==> src/rtl/ram_fifo_ctrl_pkg.sv <==
// ram_fifo_ctrl_pkg: FSM state encoding and RAM control triplets {cs, we, oe}
package ram_fifo_ctrl_pkg;
  typedef enum logic [1:0] {IDLE, WR, RD, RD_CAP} state_t;
  localparam logic [2:0] IDLE_CTRL = 3'b000;
  localparam logic [2:0] WR_CTRL = 3'b110;
  localparam logic [2:0] RD_CTRL = 3'b101;
endpackage

==> src/rtl/ram_fifo_ctrl_fifo_ptr.sv <==
// fifo_ptr: wrapping address counter with synchronous reset and increment enable
module fifo_ptr #(
  parameter int ADDR_WIDTH = 8
) (
  input  logic                  clk,
  input  logic                  rst,
  input  logic                  inc,
  output logic [ADDR_WIDTH-1:0] ptr
);
  always_ff @(posedge clk)
    if (rst) ptr <= '0;
    else if (inc) ptr <= ptr + ADDR_WIDTH'(1);
endmodule

==> src/rtl/ram_fifo_ctrl.sv <==
// ram_fifo_ctrl: FIFO built on a single-port synchronous RAM, one RAM operation in flight
module ram_fifo_ctrl
  import ram_fifo_ctrl_pkg::*;
#(
  parameter int DATA_WIDTH = 8,
  parameter int ADDR_WIDTH = 8
) (
  input  logic                  clk,
  input  logic                  rst,
  input  logic                  push,
  input  logic [DATA_WIDTH-1:0] push_data,
  output logic                  push_ready,
  input  logic                  pop,
  output logic                  pop_ready,
  output logic [DATA_WIDTH-1:0] pop_data,
  output logic                  pop_valid,
  output logic                  empty,
  output logic                  full,
  output logic [ADDR_WIDTH:0]   count,
  output logic                  err_overflow,
  output logic                  err_underflow,
  output logic [ADDR_WIDTH-1:0] ram_address,
  output logic [DATA_WIDTH-1:0] ram_data_in,
  output logic                  ram_cs,
  output logic                  ram_we,
  output logic                  ram_oe,
  input  logic [DATA_WIDTH-1:0] ram_data_out
);
  state_t state, state_nx;
  logic [ADDR_WIDTH-1:0] wr_ptr, rd_ptr;
  logic [DATA_WIDTH-1:0] wdata;
  logic [2:0] ctrl;
  logic idle, pop_acc, push_acc, wr_commit, rd_commit;
  assign idle = state == IDLE;
  assign empty = count == '0;
  // count never exceeds DEPTH, so its MSB alone marks full
  assign full = count[ADDR_WIDTH];
  assign pop_ready = idle && !empty;
  assign push_ready = idle && !full && !(pop && !empty);
  assign pop_acc = pop && pop_ready;
  assign push_acc = push && push_ready;
  assign wr_commit = state == WR;
  assign rd_commit = state == RD_CAP;
  assign {ram_cs, ram_we, ram_oe} = ctrl;
  assign ram_address = wr_commit ? wr_ptr : rd_ptr;
  assign ram_data_in = wdata;
  always_comb begin
    state_nx = idle ? (pop_acc ? RD : push_acc ? WR : IDLE) : state == RD ? RD_CAP : IDLE;
    ctrl = wr_commit ? WR_CTRL : (state == RD || rd_commit) ? RD_CTRL : IDLE_CTRL;
  end
  always_ff @(posedge clk)
    if (rst) begin
      state <= IDLE;
      count <= '0;
      wdata <= '0;
      pop_data <= '0;
      pop_valid <= 1'b0;
      err_overflow <= 1'b0;
      err_underflow <= 1'b0;
    end else begin
      state <= state_nx;
      pop_valid <= rd_commit;
      err_overflow <= idle && push && full;
      err_underflow <= idle && pop && empty;
      if (push_acc) wdata <= push_data;
      if (rd_commit) pop_data <= ram_data_out;
      if (wr_commit) count <= count + (ADDR_WIDTH+1)'(1);
      else if (rd_commit) count <= count - (ADDR_WIDTH+1)'(1);
    end
  fifo_ptr #(.ADDR_WIDTH(ADDR_WIDTH)) u_wr_ptr (.clk(clk), .rst(rst), .inc(wr_commit), .ptr(wr_ptr));
  fifo_ptr #(.ADDR_WIDTH(ADDR_WIDTH)) u_rd_ptr (.clk(clk), .rst(rst), .inc(rd_commit), .ptr(rd_ptr));
endmodule

==> config.mk <==
export PLATFORM = asap7
export DESIGN_NAME = ram_fifo_ctrl
export DESIGN_NICKNAME = d
export VERILOG_FILES = /design/src/rtl/ram_fifo_ctrl_pkg.sv /design/src/rtl/ram_fifo_ctrl_fifo_ptr.sv /design/src/rtl/ram_fifo_ctrl.sv
export SDC_FILE = /design/constraint.sdc
export NUM_CORES = 1
export LEC_CHECK = 0
export BUFFER_PORTS_ARGS = -buffer_cell BUFx4_ASAP7_75t_R
export CAP_MARGIN = 20
export CORE_MARGIN = 1
export CORE_UTILIZATION = 54
export CORNER = TC
export DETAILED_ROUTE_END_ITERATION = 8
export HOLD_SLACK_MARGIN = 6.0
export PLACE_DENSITY = 0.83
export SYNTH_ARGS = -nofsm -noshare
export SYNTH_HDL_FRONTEND = slang
export SYNTH_SLANG_ARGS = --single-unit
==> constraint.sdc <==
# times in ps, capacitances in fF
create_clock -name clk -period 450 [get_ports clk]
set_input_delay 45 -clock clk [delete_from_list [all_inputs] [get_ports clk]]
set_output_delay 45 -clock clk [all_outputs]
set_load 1 [all_outputs]
======== Yosys cells after proc, flatten, opt, wreduce, memory -nomap -nowiden ========
Index checks and enable logic that the tools add are counted.
storage, ports and cells
  register bits ........................... 46
  logic and storage cells ................. 42
  output and inout port bits .............. 43
cells by class
  add/subtract/negate cells ............... 4
  multiplexer cells ....................... 9
  eq/ne operators ......................... 3
  reductions and logical operators ........ 17
operator list
  cell                   number
  $mux W9                2
  $add A8 B1 Y8 const B  2
  $logic_and A1 B1 Y1    10
  $add A9 B1 Y9 const B  1
  $logic_not A9 Y1       1
  $sub A9 B1 Y9 const B  1
  $mux W8                1
  $mux W2                3
  $mux W3                2
  $eq A2 B2 Y1 const B   2
  $logic_not A1 Y1       3
  $eq A2 B1 Y1 const B   1
  $logic_not A2 Y1       1
  $reduce_bool A2 Y1     1
  $logic_or A1 B1 Y1     1
  $mux W1                1

======== Depth between registers and ports, before layout ========
Gate-level depths: netlist of the first run.
  depth in word-level cells ............... 9
  gate-level depth with buffers ........... 11

======== Hierarchy ========
A second synthesis of the first run with hierarchy kept.
unflattened totals
  cell total of the unflattened synthesis .. 291
  area total of the unflattened synthesis .. 36.144 µm²
by module, submodules not included
  module         instances  cells each  area an instance (µm²)
  ram_fifo_ctrl  1          207         25.121
  fifo_ptr       2          42          5.511

======== Worst setup path before layout of the first run ========
Ideal clock, no wire load.
  kind .................................... register to register
  from .................................... register state[0]
  to ...................................... register count[4]
  arrival time ............................ 358.9 ps
  clock period less this slack ............ 376.2 ps
  data required time ...................... 432.6 ps
  library setup time ...................... 17.4 ps
  stages on the path, launching flop included .. 12
  path slack .............................. 73.8 ps
  cell sequence ........................... DFFHQNx1 -> BUFx6f -> INVx2 -> AND2x2 -> INVx2 -> BUFx2 -> FAx1 -> NOR2x1 -> OA31x2 -> OA211x2 -> XNOR2x2 -> AND2x2
between the ends
  word-level cells in the longest chain between the ends .. 2
  elaborated cells between the ends (all ways) .. 4
RTL lines
  what                                                  line                                      RTL
  start, declared                                       ram_fifo_ctrl.sv:29                       state_t state, state_nx;
  start signal, assigned                                ram_fifo_ctrl.sv:61                       state <= state_nx;
  $eq A2 B1 Y1 / $eq A2 B2 Y1 (equally long branches)   ram_fifo_ctrl.sv:42, ram_fifo_ctrl.sv:43
  $mux W9 / $reduce_bool A2 Y1 (equally long branches)  --
  end signal, assigned                                  ram_fifo_ctrl.sv:67                       if (wr_commit) count <= count + (ADDR_WIDTH+1)'(1);
  end signal, assigned                                  ram_fifo_ctrl.sv:68                       else if (rd_commit) count <= count - (ADDR_WIDTH+1)'(1);
  end, declared                                         ram_fifo_ctrl.sv:19                       output logic [ADDR_WIDTH:0] count,
Several ways; a longest one is shown, not always the timed one.
A chain may end at the register's enable or synchronous reset.

======== Final worst setup path of the first run ========
  from .................................... register state[0]
  to ...................................... register count[6]
Same word-level chain as after synthesis.

==> results.txt, run 1 <==
STA classifies the critical path endpoint as a flip-flop. The run gives 46 as the clock sink count. The clock passes through at most 2 buffers. The finished cells cover 41.9 um^2. The maximum operating frequency was 2.53 GHz; the proportion of synthesized flip-flops having asynchronous set or reset was 0%.

In the final routing, the length of wire on M2 measures 266 um. The number of standard cells after synthesis was 267. VDD sags by at most 3.40 mV.

The portion of the clock cycle consumed by the worst path in the final layout came out at 88.0%. The cell sitting at the root of the clock tree is a BUFx2_ASAP7_75t_R. The portion of the post-synthesis area used by sequential elements was 39.4%; the number of buffers added on ports was 62. In this run the worst path has a maximum fanout of 18. For the final weighted congestion in routability-driven placement, the log shows 0.514. TritonCTS built the clock tree. The count of warnings emitted by yosys came out at 1. In the detailed route, the total length drawn on M3 is 299 um. The final core utilization was 67.9%; the area share of the leading cell type in the synthesized netlist was 39.4%.

The global-route track usage on M4 was 2.98%; the final worst clock skew was 5.29 ps. The tools report the floorplan core area as 61.7 um^2. The tools report the effective utilization at floorplan as 55.1%. Setup violations remaining at the end of the flow were counted as 0.

Class of the most critical hold timing path: input pin to flip-flop. At the pin with the least slew margin, the transition time is 128 ps. The routing usage on M2 is 20.0%. The worst setup timing slack at the placement stage was 68.8 ps; the power density relative to cell area was 14,500 nW/um^2. For the leakage power total, the log shows 40.8 nW.

Hold violation count in the final report: 0. The via count of the first global-routing pass was 2,335. In this run the tightest slew margin relative to its limit is 59.8%. The pre-antenna-repair detailed-routing pass consisted of 3 iterations. Start-to-end type of the worst setup path: flip-flop to flip-flop. Entering global routing, the biggest net connects 27 pins. For the final critical-path setup slack, the log shows 54.0 ps.

The die span in x works out to 9.94 um. The placed instances occupy a cell area of 40.9 um^2. Global routing used 8.18% of the available tracks across all layers.

In this run, distinct cell masters in the synthesized netlist total 30. After detailed routing, the number of vias per cell comes to 6.74. The tools report the type of element launching the critical path as a flip-flop.

The remaining design rule violation count was 0; the clock-pin slew reported for the worst setup and hold paths after clock tree synthesis was 45 ps. The post-route setup TNS was 0 ps. For this run, the post-layout net count is 344. The tools report the number of antenna repair diodes as 0. Setup repair after global routing left no endpoint under its margin.

Dividing the detail-routed wire length by the instance count gives 1.71 um. Proportion of layout cells with a drive suffix above 1: 39.5%. Pin placement for this block handled 63 I/O pins.

Sorting the synthesized cells by how often they occur yields 46 x DFFHQNx1_ASAP7_75t_R, 34 x INVx1_ASAP7_75t_R, 27 x AND3x1_ASAP7_75t_R. The global routing's busiest layer is M2. The remaining antenna violation count after routing was 0. Prevailing post-synth register cell: DFFHQNx1_ASAP7_75t_R. In the global route stage, M3 resource usage came out at 14.8%. The number of max-slew violations in the final report came out at 0.

For the cell area after synthesis, the log shows 34.0 um^2. For the worst-skew pair, the clock arrives at the later sink with an insertion delay of 57 ps. The die is 9.94 um tall. The H-tree was split into 2 levels.

The run finished with clean final reports. The tools report the floorplan die area as 98.8 um^2. For the via total after detailed routing, the log shows 2,573.

The final HPWL from detailed placement is 478 um, and the cell total after placement is 371. The synthesis-stage register bit count was 46. TritonCTS created 5 clock buffers. Max-cap violations in this run came to 0. By instance count, the leading cell after synthesis is DFFHQNx1_ASAP7_75t_R. For this run the aggregate overflow at the end of global routing stands at 0.

After synthesis, the cell types taking the most area are DFFHQNx1_ASAP7_75t_R 39%, AND3x1_ASAP7_75t_R 6.9%, OA211x2_ASAP7_75t_R 6.2%, NAND2x1_ASAP7_75t_R 5.1%, OR3x1_ASAP7_75t_R 4.6%. The worst path arrival time was 442 ps; the critical path required time was 496 ps. The routed design has 652 um of wire. Summed over all instances, the cell type with the most area after synthesis is DFFHQNx1_ASAP7_75t_R. The post-synth net total came out at 288.

The layout overhead on the synthesized area is 23.0%, and the M4 wire length is 64 um. The minimum clock period is 396 ps, and the first-pass GRT wire length is 1.07 mm. The floorplan has 29 rows. In this run, the number of DRC markers left after iteration 0 of detailed routing was 72. The number of standard cells in the final layout excluding fillers is 382. Synthesized area divided by synthesized cell count: 0.128 um^2.
==> report_power, final <==
part / internal, W / switching, W / total, W
sequential: 0.000171 / 0.0000284 / 0.000200
combinational: 0.000185 / 0.000159 / 0.000344
clock: 0.0000233 / 0.0000417 / 0.0000650
total: 0.000380 / 0.000229 / 0.000609
==> sequential cells by signal, summed over array words and instances, names as in the netlist <==
register / cells
count: 9
err_overflow: 1
err_underflow: 1
pop_data: 8
pop_valid: 1
ram_data_in: 8
state: 2
u_rd_ptr.ptr: 8
u_wr_ptr.ptr: 8
==> layer usage <==
| metal | up-vias | part of all wire (%) |
|---|---|---|
| M1 | 1019 | - |
| M2 | 1353 | 41 |
| M3 | 167 | 46 |
| M4 | 34 | 9.8 |
| M5 | 0 | 3.2 |
| M6 | 0 | 0 |
| M7 | - | 0 |
==> final cells by class <==
class | instances | area (um^2)
Timing Repair Buffer | 68 | 6.87
Clock buffer | 6 | 0.569
Inverter | 37 | 1.66
Clock inverter | 2 | 0.190
Sequential cell | 46 | 13.4
Fill cell | 343 | 19.8
Tap cell | 58 | 1.69
Multi-Input combinational cell | 165 | 17.5
==> cell families (layout without fill, tap and decap cells) <==
group	count (synthesis)	in the layout	synth area share [%]
simple gates	110	110	30.2
flops	46	46	39.4
xor+xnor	9	9	4.24
buf+inv	56	113	9.21
fa+ha+maj	1	1	0.600
compound gates	45	45	16.4
==> worst max-delay path, stage by stage (launching register included) <==
cell                  delay [ps]
DFFHQNx1_ASAP7_75t_R          65
INVx2_ASAP7_75t_R             37
AND2x2_ASAP7_75t_R            35
INVx2_ASAP7_75t_R             31
FAx1_ASAP7_75t_R              75
AND4x1_ASAP7_75t_R            45
AOI21x1_ASAP7_75t_R           11
OR4x1_ASAP7_75t_R             45
AOI211x1_ASAP7_75t_R          16
OR2x2_ASAP7_75t_R             21
==> metrics by stage <==
stage | hold slack [ps] | power (W)
after floorplan | 42.2 | 0.000453
after global placement | 70.6 | 0.000546
after detailed placement | 69.5 | 0.000549
after CTS | 6.55 | 0.000610
after global routing | 14.3 | 0.000632
final | 18.7 | 0.000609
==> timing repair <==
item                                   CTS  global route
hold buffers                             2             1
setup buffers                            0             0
resized for setup                        0             0
endpoints found under the hold margin    3             1
==> cells in the final DEF (no fill, tap or decap), types with 3 or more instances in the layout <==
cell type,n
OR5x1_ASAP7_75t_R,6
INVx2_ASAP7_75t_R,3
AND2x2_ASAP7_75t_R,12
OA211x2_ASAP7_75t_R,18
AND3x1_ASAP7_75t_R,27
BUFx2_ASAP7_75t_R,8
AO21x1_ASAP7_75t_R,3
BUFx4_ASAP7_75t_R,62
OAI21x1_ASAP7_75t_R,6
AOI211x1_ASAP7_75t_R,3
AND4x1_ASAP7_75t_R,9
XOR2x2_ASAP7_75t_R,6
OR3x1_ASAP7_75t_R,18
XNOR2x2_ASAP7_75t_R,3
OR4x1_ASAP7_75t_R,6
NOR2x1_ASAP7_75t_R,5
AOI21x1_ASAP7_75t_R,10
NAND2x1_ASAP7_75t_R,20
OR2x2_ASAP7_75t_R,5
INVx1_ASAP7_75t_R,34
DFFHQNx1_ASAP7_75t_R,46
==> worst paths after layout <==
check / from / cells after the start / slack [ps] / endpoint
setup reg to reg: state[0]$_SDFF_PP0_ / 9 / 54 / count[6]$_SDFFE_PP0P_
hold / removal: rst / 3 / 19 / pop_valid$_SDFF_PP0_
setup / recovery: state[0]$_SDFF_PP0_ / 9 / 54 / count[6]$_SDFFE_PP0P_
hold reg to reg: u_wr_ptr.ptr[6]$_SDFFE_PP0P_ / 2 / 69 / u_wr_ptr.ptr[6]$_SDFFE_PP0P_
No activity file was read; power rests on OpenSTA's default activity.
==> inputs of run 2 (changes only) <==
--- a/config.mk
+++ b/config.mk
@@ -7,8 +7,10 @@
 export LEC_CHECK = 0
 export BUFFER_PORTS_ARGS = -buffer_cell BUFx4_ASAP7_75t_R
 export CAP_MARGIN = 20
+export CELL_PAD_IN_SITES_DETAIL_PLACEMENT = 2
+export CELL_PAD_IN_SITES_GLOBAL_PLACEMENT = 2
 export CORE_MARGIN = 1
-export CORE_UTILIZATION = 54
+export CORE_UTILIZATION = 34
 export CORNER = TC
 export DETAILED_ROUTE_END_ITERATION = 8
 export HOLD_SLACK_MARGIN = 6.0
==> results.txt, run 2 (synthesis gave the netlist of run 1 again) <==
The vertical die dimension is 12.0 um, and the final HPWL from detailed placement is 579 um. In this run the post-CTS setup repair buffer count came out at 0. TritonCTS created 5 clock buffers. The critical path goes through INVx2 -> AND2x2 -> INVx2 -> FAx1 -> NOR2x1 -> OA31x2 -> OA211x2 -> XNOR2x2 -> AND2x2. The tools report the floorplan core area as 96.6 um^2. Power spread over the standard cell area amounts to 14,600 nW/um^2.

In the routed layout, each cell is associated on average with a via count of 6.62. Ranked by flip-flop count, first place goes to count. Including well taps, the total number of placed cells is 385. The tools report the number of levels the H-tree was split into as 2. The root buffer cell chosen for the clock tree is BUFx2_ASAP7_75t_R. The final weighted congestion in routability-driven placement is 0.524. Grouping stages by cell kind, the critical path spends the most delay in simple AND/OR/NAND/NOR gates. The tools report the via count of the first global-routing pass as 2,544. For this run, the post-layout net count is 344. For this block, the routed nets add up to 789 um of wire.

The average wire per cell in the routed design is 1.99 um, and the clock sink count is 46. The routed layout has 2,620 vias. The clock-pin slew reported for the worst setup and hold paths after clock tree synthesis is 46 ps, and the die span in x is 12.0 um. The effective utilization at floorplan was 35.3%. The die covers 144 um^2. Number of rows created at floorplan: 36. The proportion of layout cells with a drive suffix above 1 works out to 39.5%.

The run finished with clean final reports. The worst-case IR drop observed on VDD is 3.81 mV. Global routing consumed, over all layers together, 6.69% of the routing resources. The tools report the number of max-slew violations in the final report as 0. Leaving out fill and tap cells, the most frequent cells in the layout are 62 x BUFx4_ASAP7_75t_R, 46 x DFFHQNx1_ASAP7_75t_R, 34 x INVx1_ASAP7_75t_R. In this design, the stage delay of the slowest critical-path cell is 74 ps. The count of max-cap constraint violations was 0. The slew at the pin closest to its max-slew limit is 122 ps.

The type of element launching the critical path is a flip-flop. The tools report the maximum operating frequency as 2.53 GHz. The start-to-end type of the worst setup path was flip-flop to flip-flop. The tools report the number of failing setup endpoints in the final timing report as 0. For the final routed database, the setup TNS stands at 0 ps. The tools report the remaining antenna violation count after routing as 0. The repair_antennas step left the layout with diodes totalling 0. The clock reaches the later pin of the worst-skew pair after 59 ps. The logs give 0 for the hold violation count in the final report and 40.7 nW for the leakage power total. The worst path arrival time is 442 ps. Setup repair after global routing left no endpoint under its margin. In this run the tightest slew margin relative to its limit is 61.9%. Excluding fillers, the count of instances in the completed layout stands at 396. Number of buffers and inverters on the critical path: 2. The logs give 2 for the maximum root-to-sink buffer count and 31 for the pin count of the biggest net entering global routing. The tools report the remaining design rule violation count as 0.

For this design the top-level I/O count stands at 63. Minimum clock period: 396 ps. TritonCTS built the clock tree. For this block, the initial DRC count from the detailed router was 89. Relative to the synthesized area, the layout overhead comes to 24.1%. Clock skew on the completed layout was measured at 5.45 ps. Before antenna repair, the detailed router went through 3 iterations. The class of the most critical hold timing path is input pin to flip-flop. The number of buffers added on ports was 62; the maximum fanout encountered on the critical timing path was 18. In the finished design, the share of the clock period the worst path needs comes to 87.9%. The critical path required time came out at 497 ps. Most frequent standard cell in the layout excluding fill and tap cells: BUFx4_ASAP7_75t_R. The register with the most flip-flops in the layout has 9 of them. The cell with the biggest individual delay on the critical path was FAx1_ASAP7_75t_R. The first global-routing pass estimated 1.28 mm of wire.

The filler cell count in the final layout came out at 586. After global routing the overflow that remains totals 0. The worst setup path is captured at a flip-flop.
==> run 2: worst reg2reg max path, stage by stage, from the launching register on <==
cell	delay [ps]
DFFHQNx1_ASAP7_75t_R	65
INVx2_ASAP7_75t_R	37
AND2x2_ASAP7_75t_R	36
INVx2_ASAP7_75t_R	31
FAx1_ASAP7_75t_R	77
NOR2x1_ASAP7_75t_R	28
OA31x2_ASAP7_75t_R	28
OA211x2_ASAP7_75t_R	33
XNOR2x2_ASAP7_75t_R	30
AND2x2_ASAP7_75t_R	19
==> run 2: worst paths after layout <==
| check | end | depth (start not counted) | startpoint | slack (ps) |
|---|---|---|---|---|
| worst max-delay path | count[4]$_SDFFE_PP0P_ | 9 | state[0]$_SDFF_PP0_ | 54 |
| worst min-delay path | ram_data_in[5]$_SDFFE_PP0P_ | 2 | push_data[5] | 17 |
| worst max register to register | count[4]$_SDFFE_PP0P_ | 9 | state[0]$_SDFF_PP0_ | 54 |
| worst min register to register | u_wr_ptr.ptr[6]$_SDFFE_PP0P_ | 2 | u_wr_ptr.ptr[6]$_SDFFE_PP0P_ | 70 |
==> run 2: layout make-up <==
cell class | instances | area (um^2) | share of cell area, %
sequential | 46 | 13.4 | 31.8
inverter | 37 | 1.66 | 3.94
timing repair buffer | 68 | 6.81 | 16.1
clock buffer | 6 | 0.569 | 1.35
tap | 72 | 2.10 | 4.97
clock inverter | 2 | 0.190 | 0.449
multi-input combinational | 165 | 17.5 | 41.4
==> run 2: stage by stage <==
stage / area [um^2] / hold WS (ps) / power, W / util (%) / setup WS, ps
after detailed placement: 41.3 / 69.8 / 0.000556 / 42.7 / 61.4
after CTS: 42.2 / 16.3 / 0.000620 / 43.7 / 57.6
after floorplan: 34.0 / 42.2 / 0.000453 / - / 73.8
after global placement: 41.3 / 69.4 / 0.000552 / 42.7 / 69.6
after global routing: 42.2 / 11.2 / 0.000641 / 43.7 / 38.7
final: 42.2 / 17.0 / 0.000615 / 43.7 / 54.3
==> run 2: per-layer routing <==
| layer | track usage [%] | up-vias | wire length (um) |
|---|---|---|---|
| M3 | 12.3 | 104 | 355 |
| M7 | 0 | - | 0 |
| M6 | 0 | 0 | 0 |
| M5 | 2.53 | 0 | 33 |
| M2 | 16.2 | 1460 | 355 |
| M1 | - | 1019 | - |
| M4 | 1.79 | 37 | 45 |
==> run 2: power breakdown <==
group	total [W]	internal [W]	switching, W
combinational	0.000350	0.000185	0.000165
clock	0.0000664	0.0000233	0.0000432
sequential	0.000198	0.000171	0.0000267
total	0.000615	0.000380	0.000235
==> run 2: timing repair <==
action                                  4_1_cts  5_1_grt
resized for setup                             0        0
hold endpoints to repair                      4        0
endpoints found under the setup margin        0        0
hold buffers                                  3        0
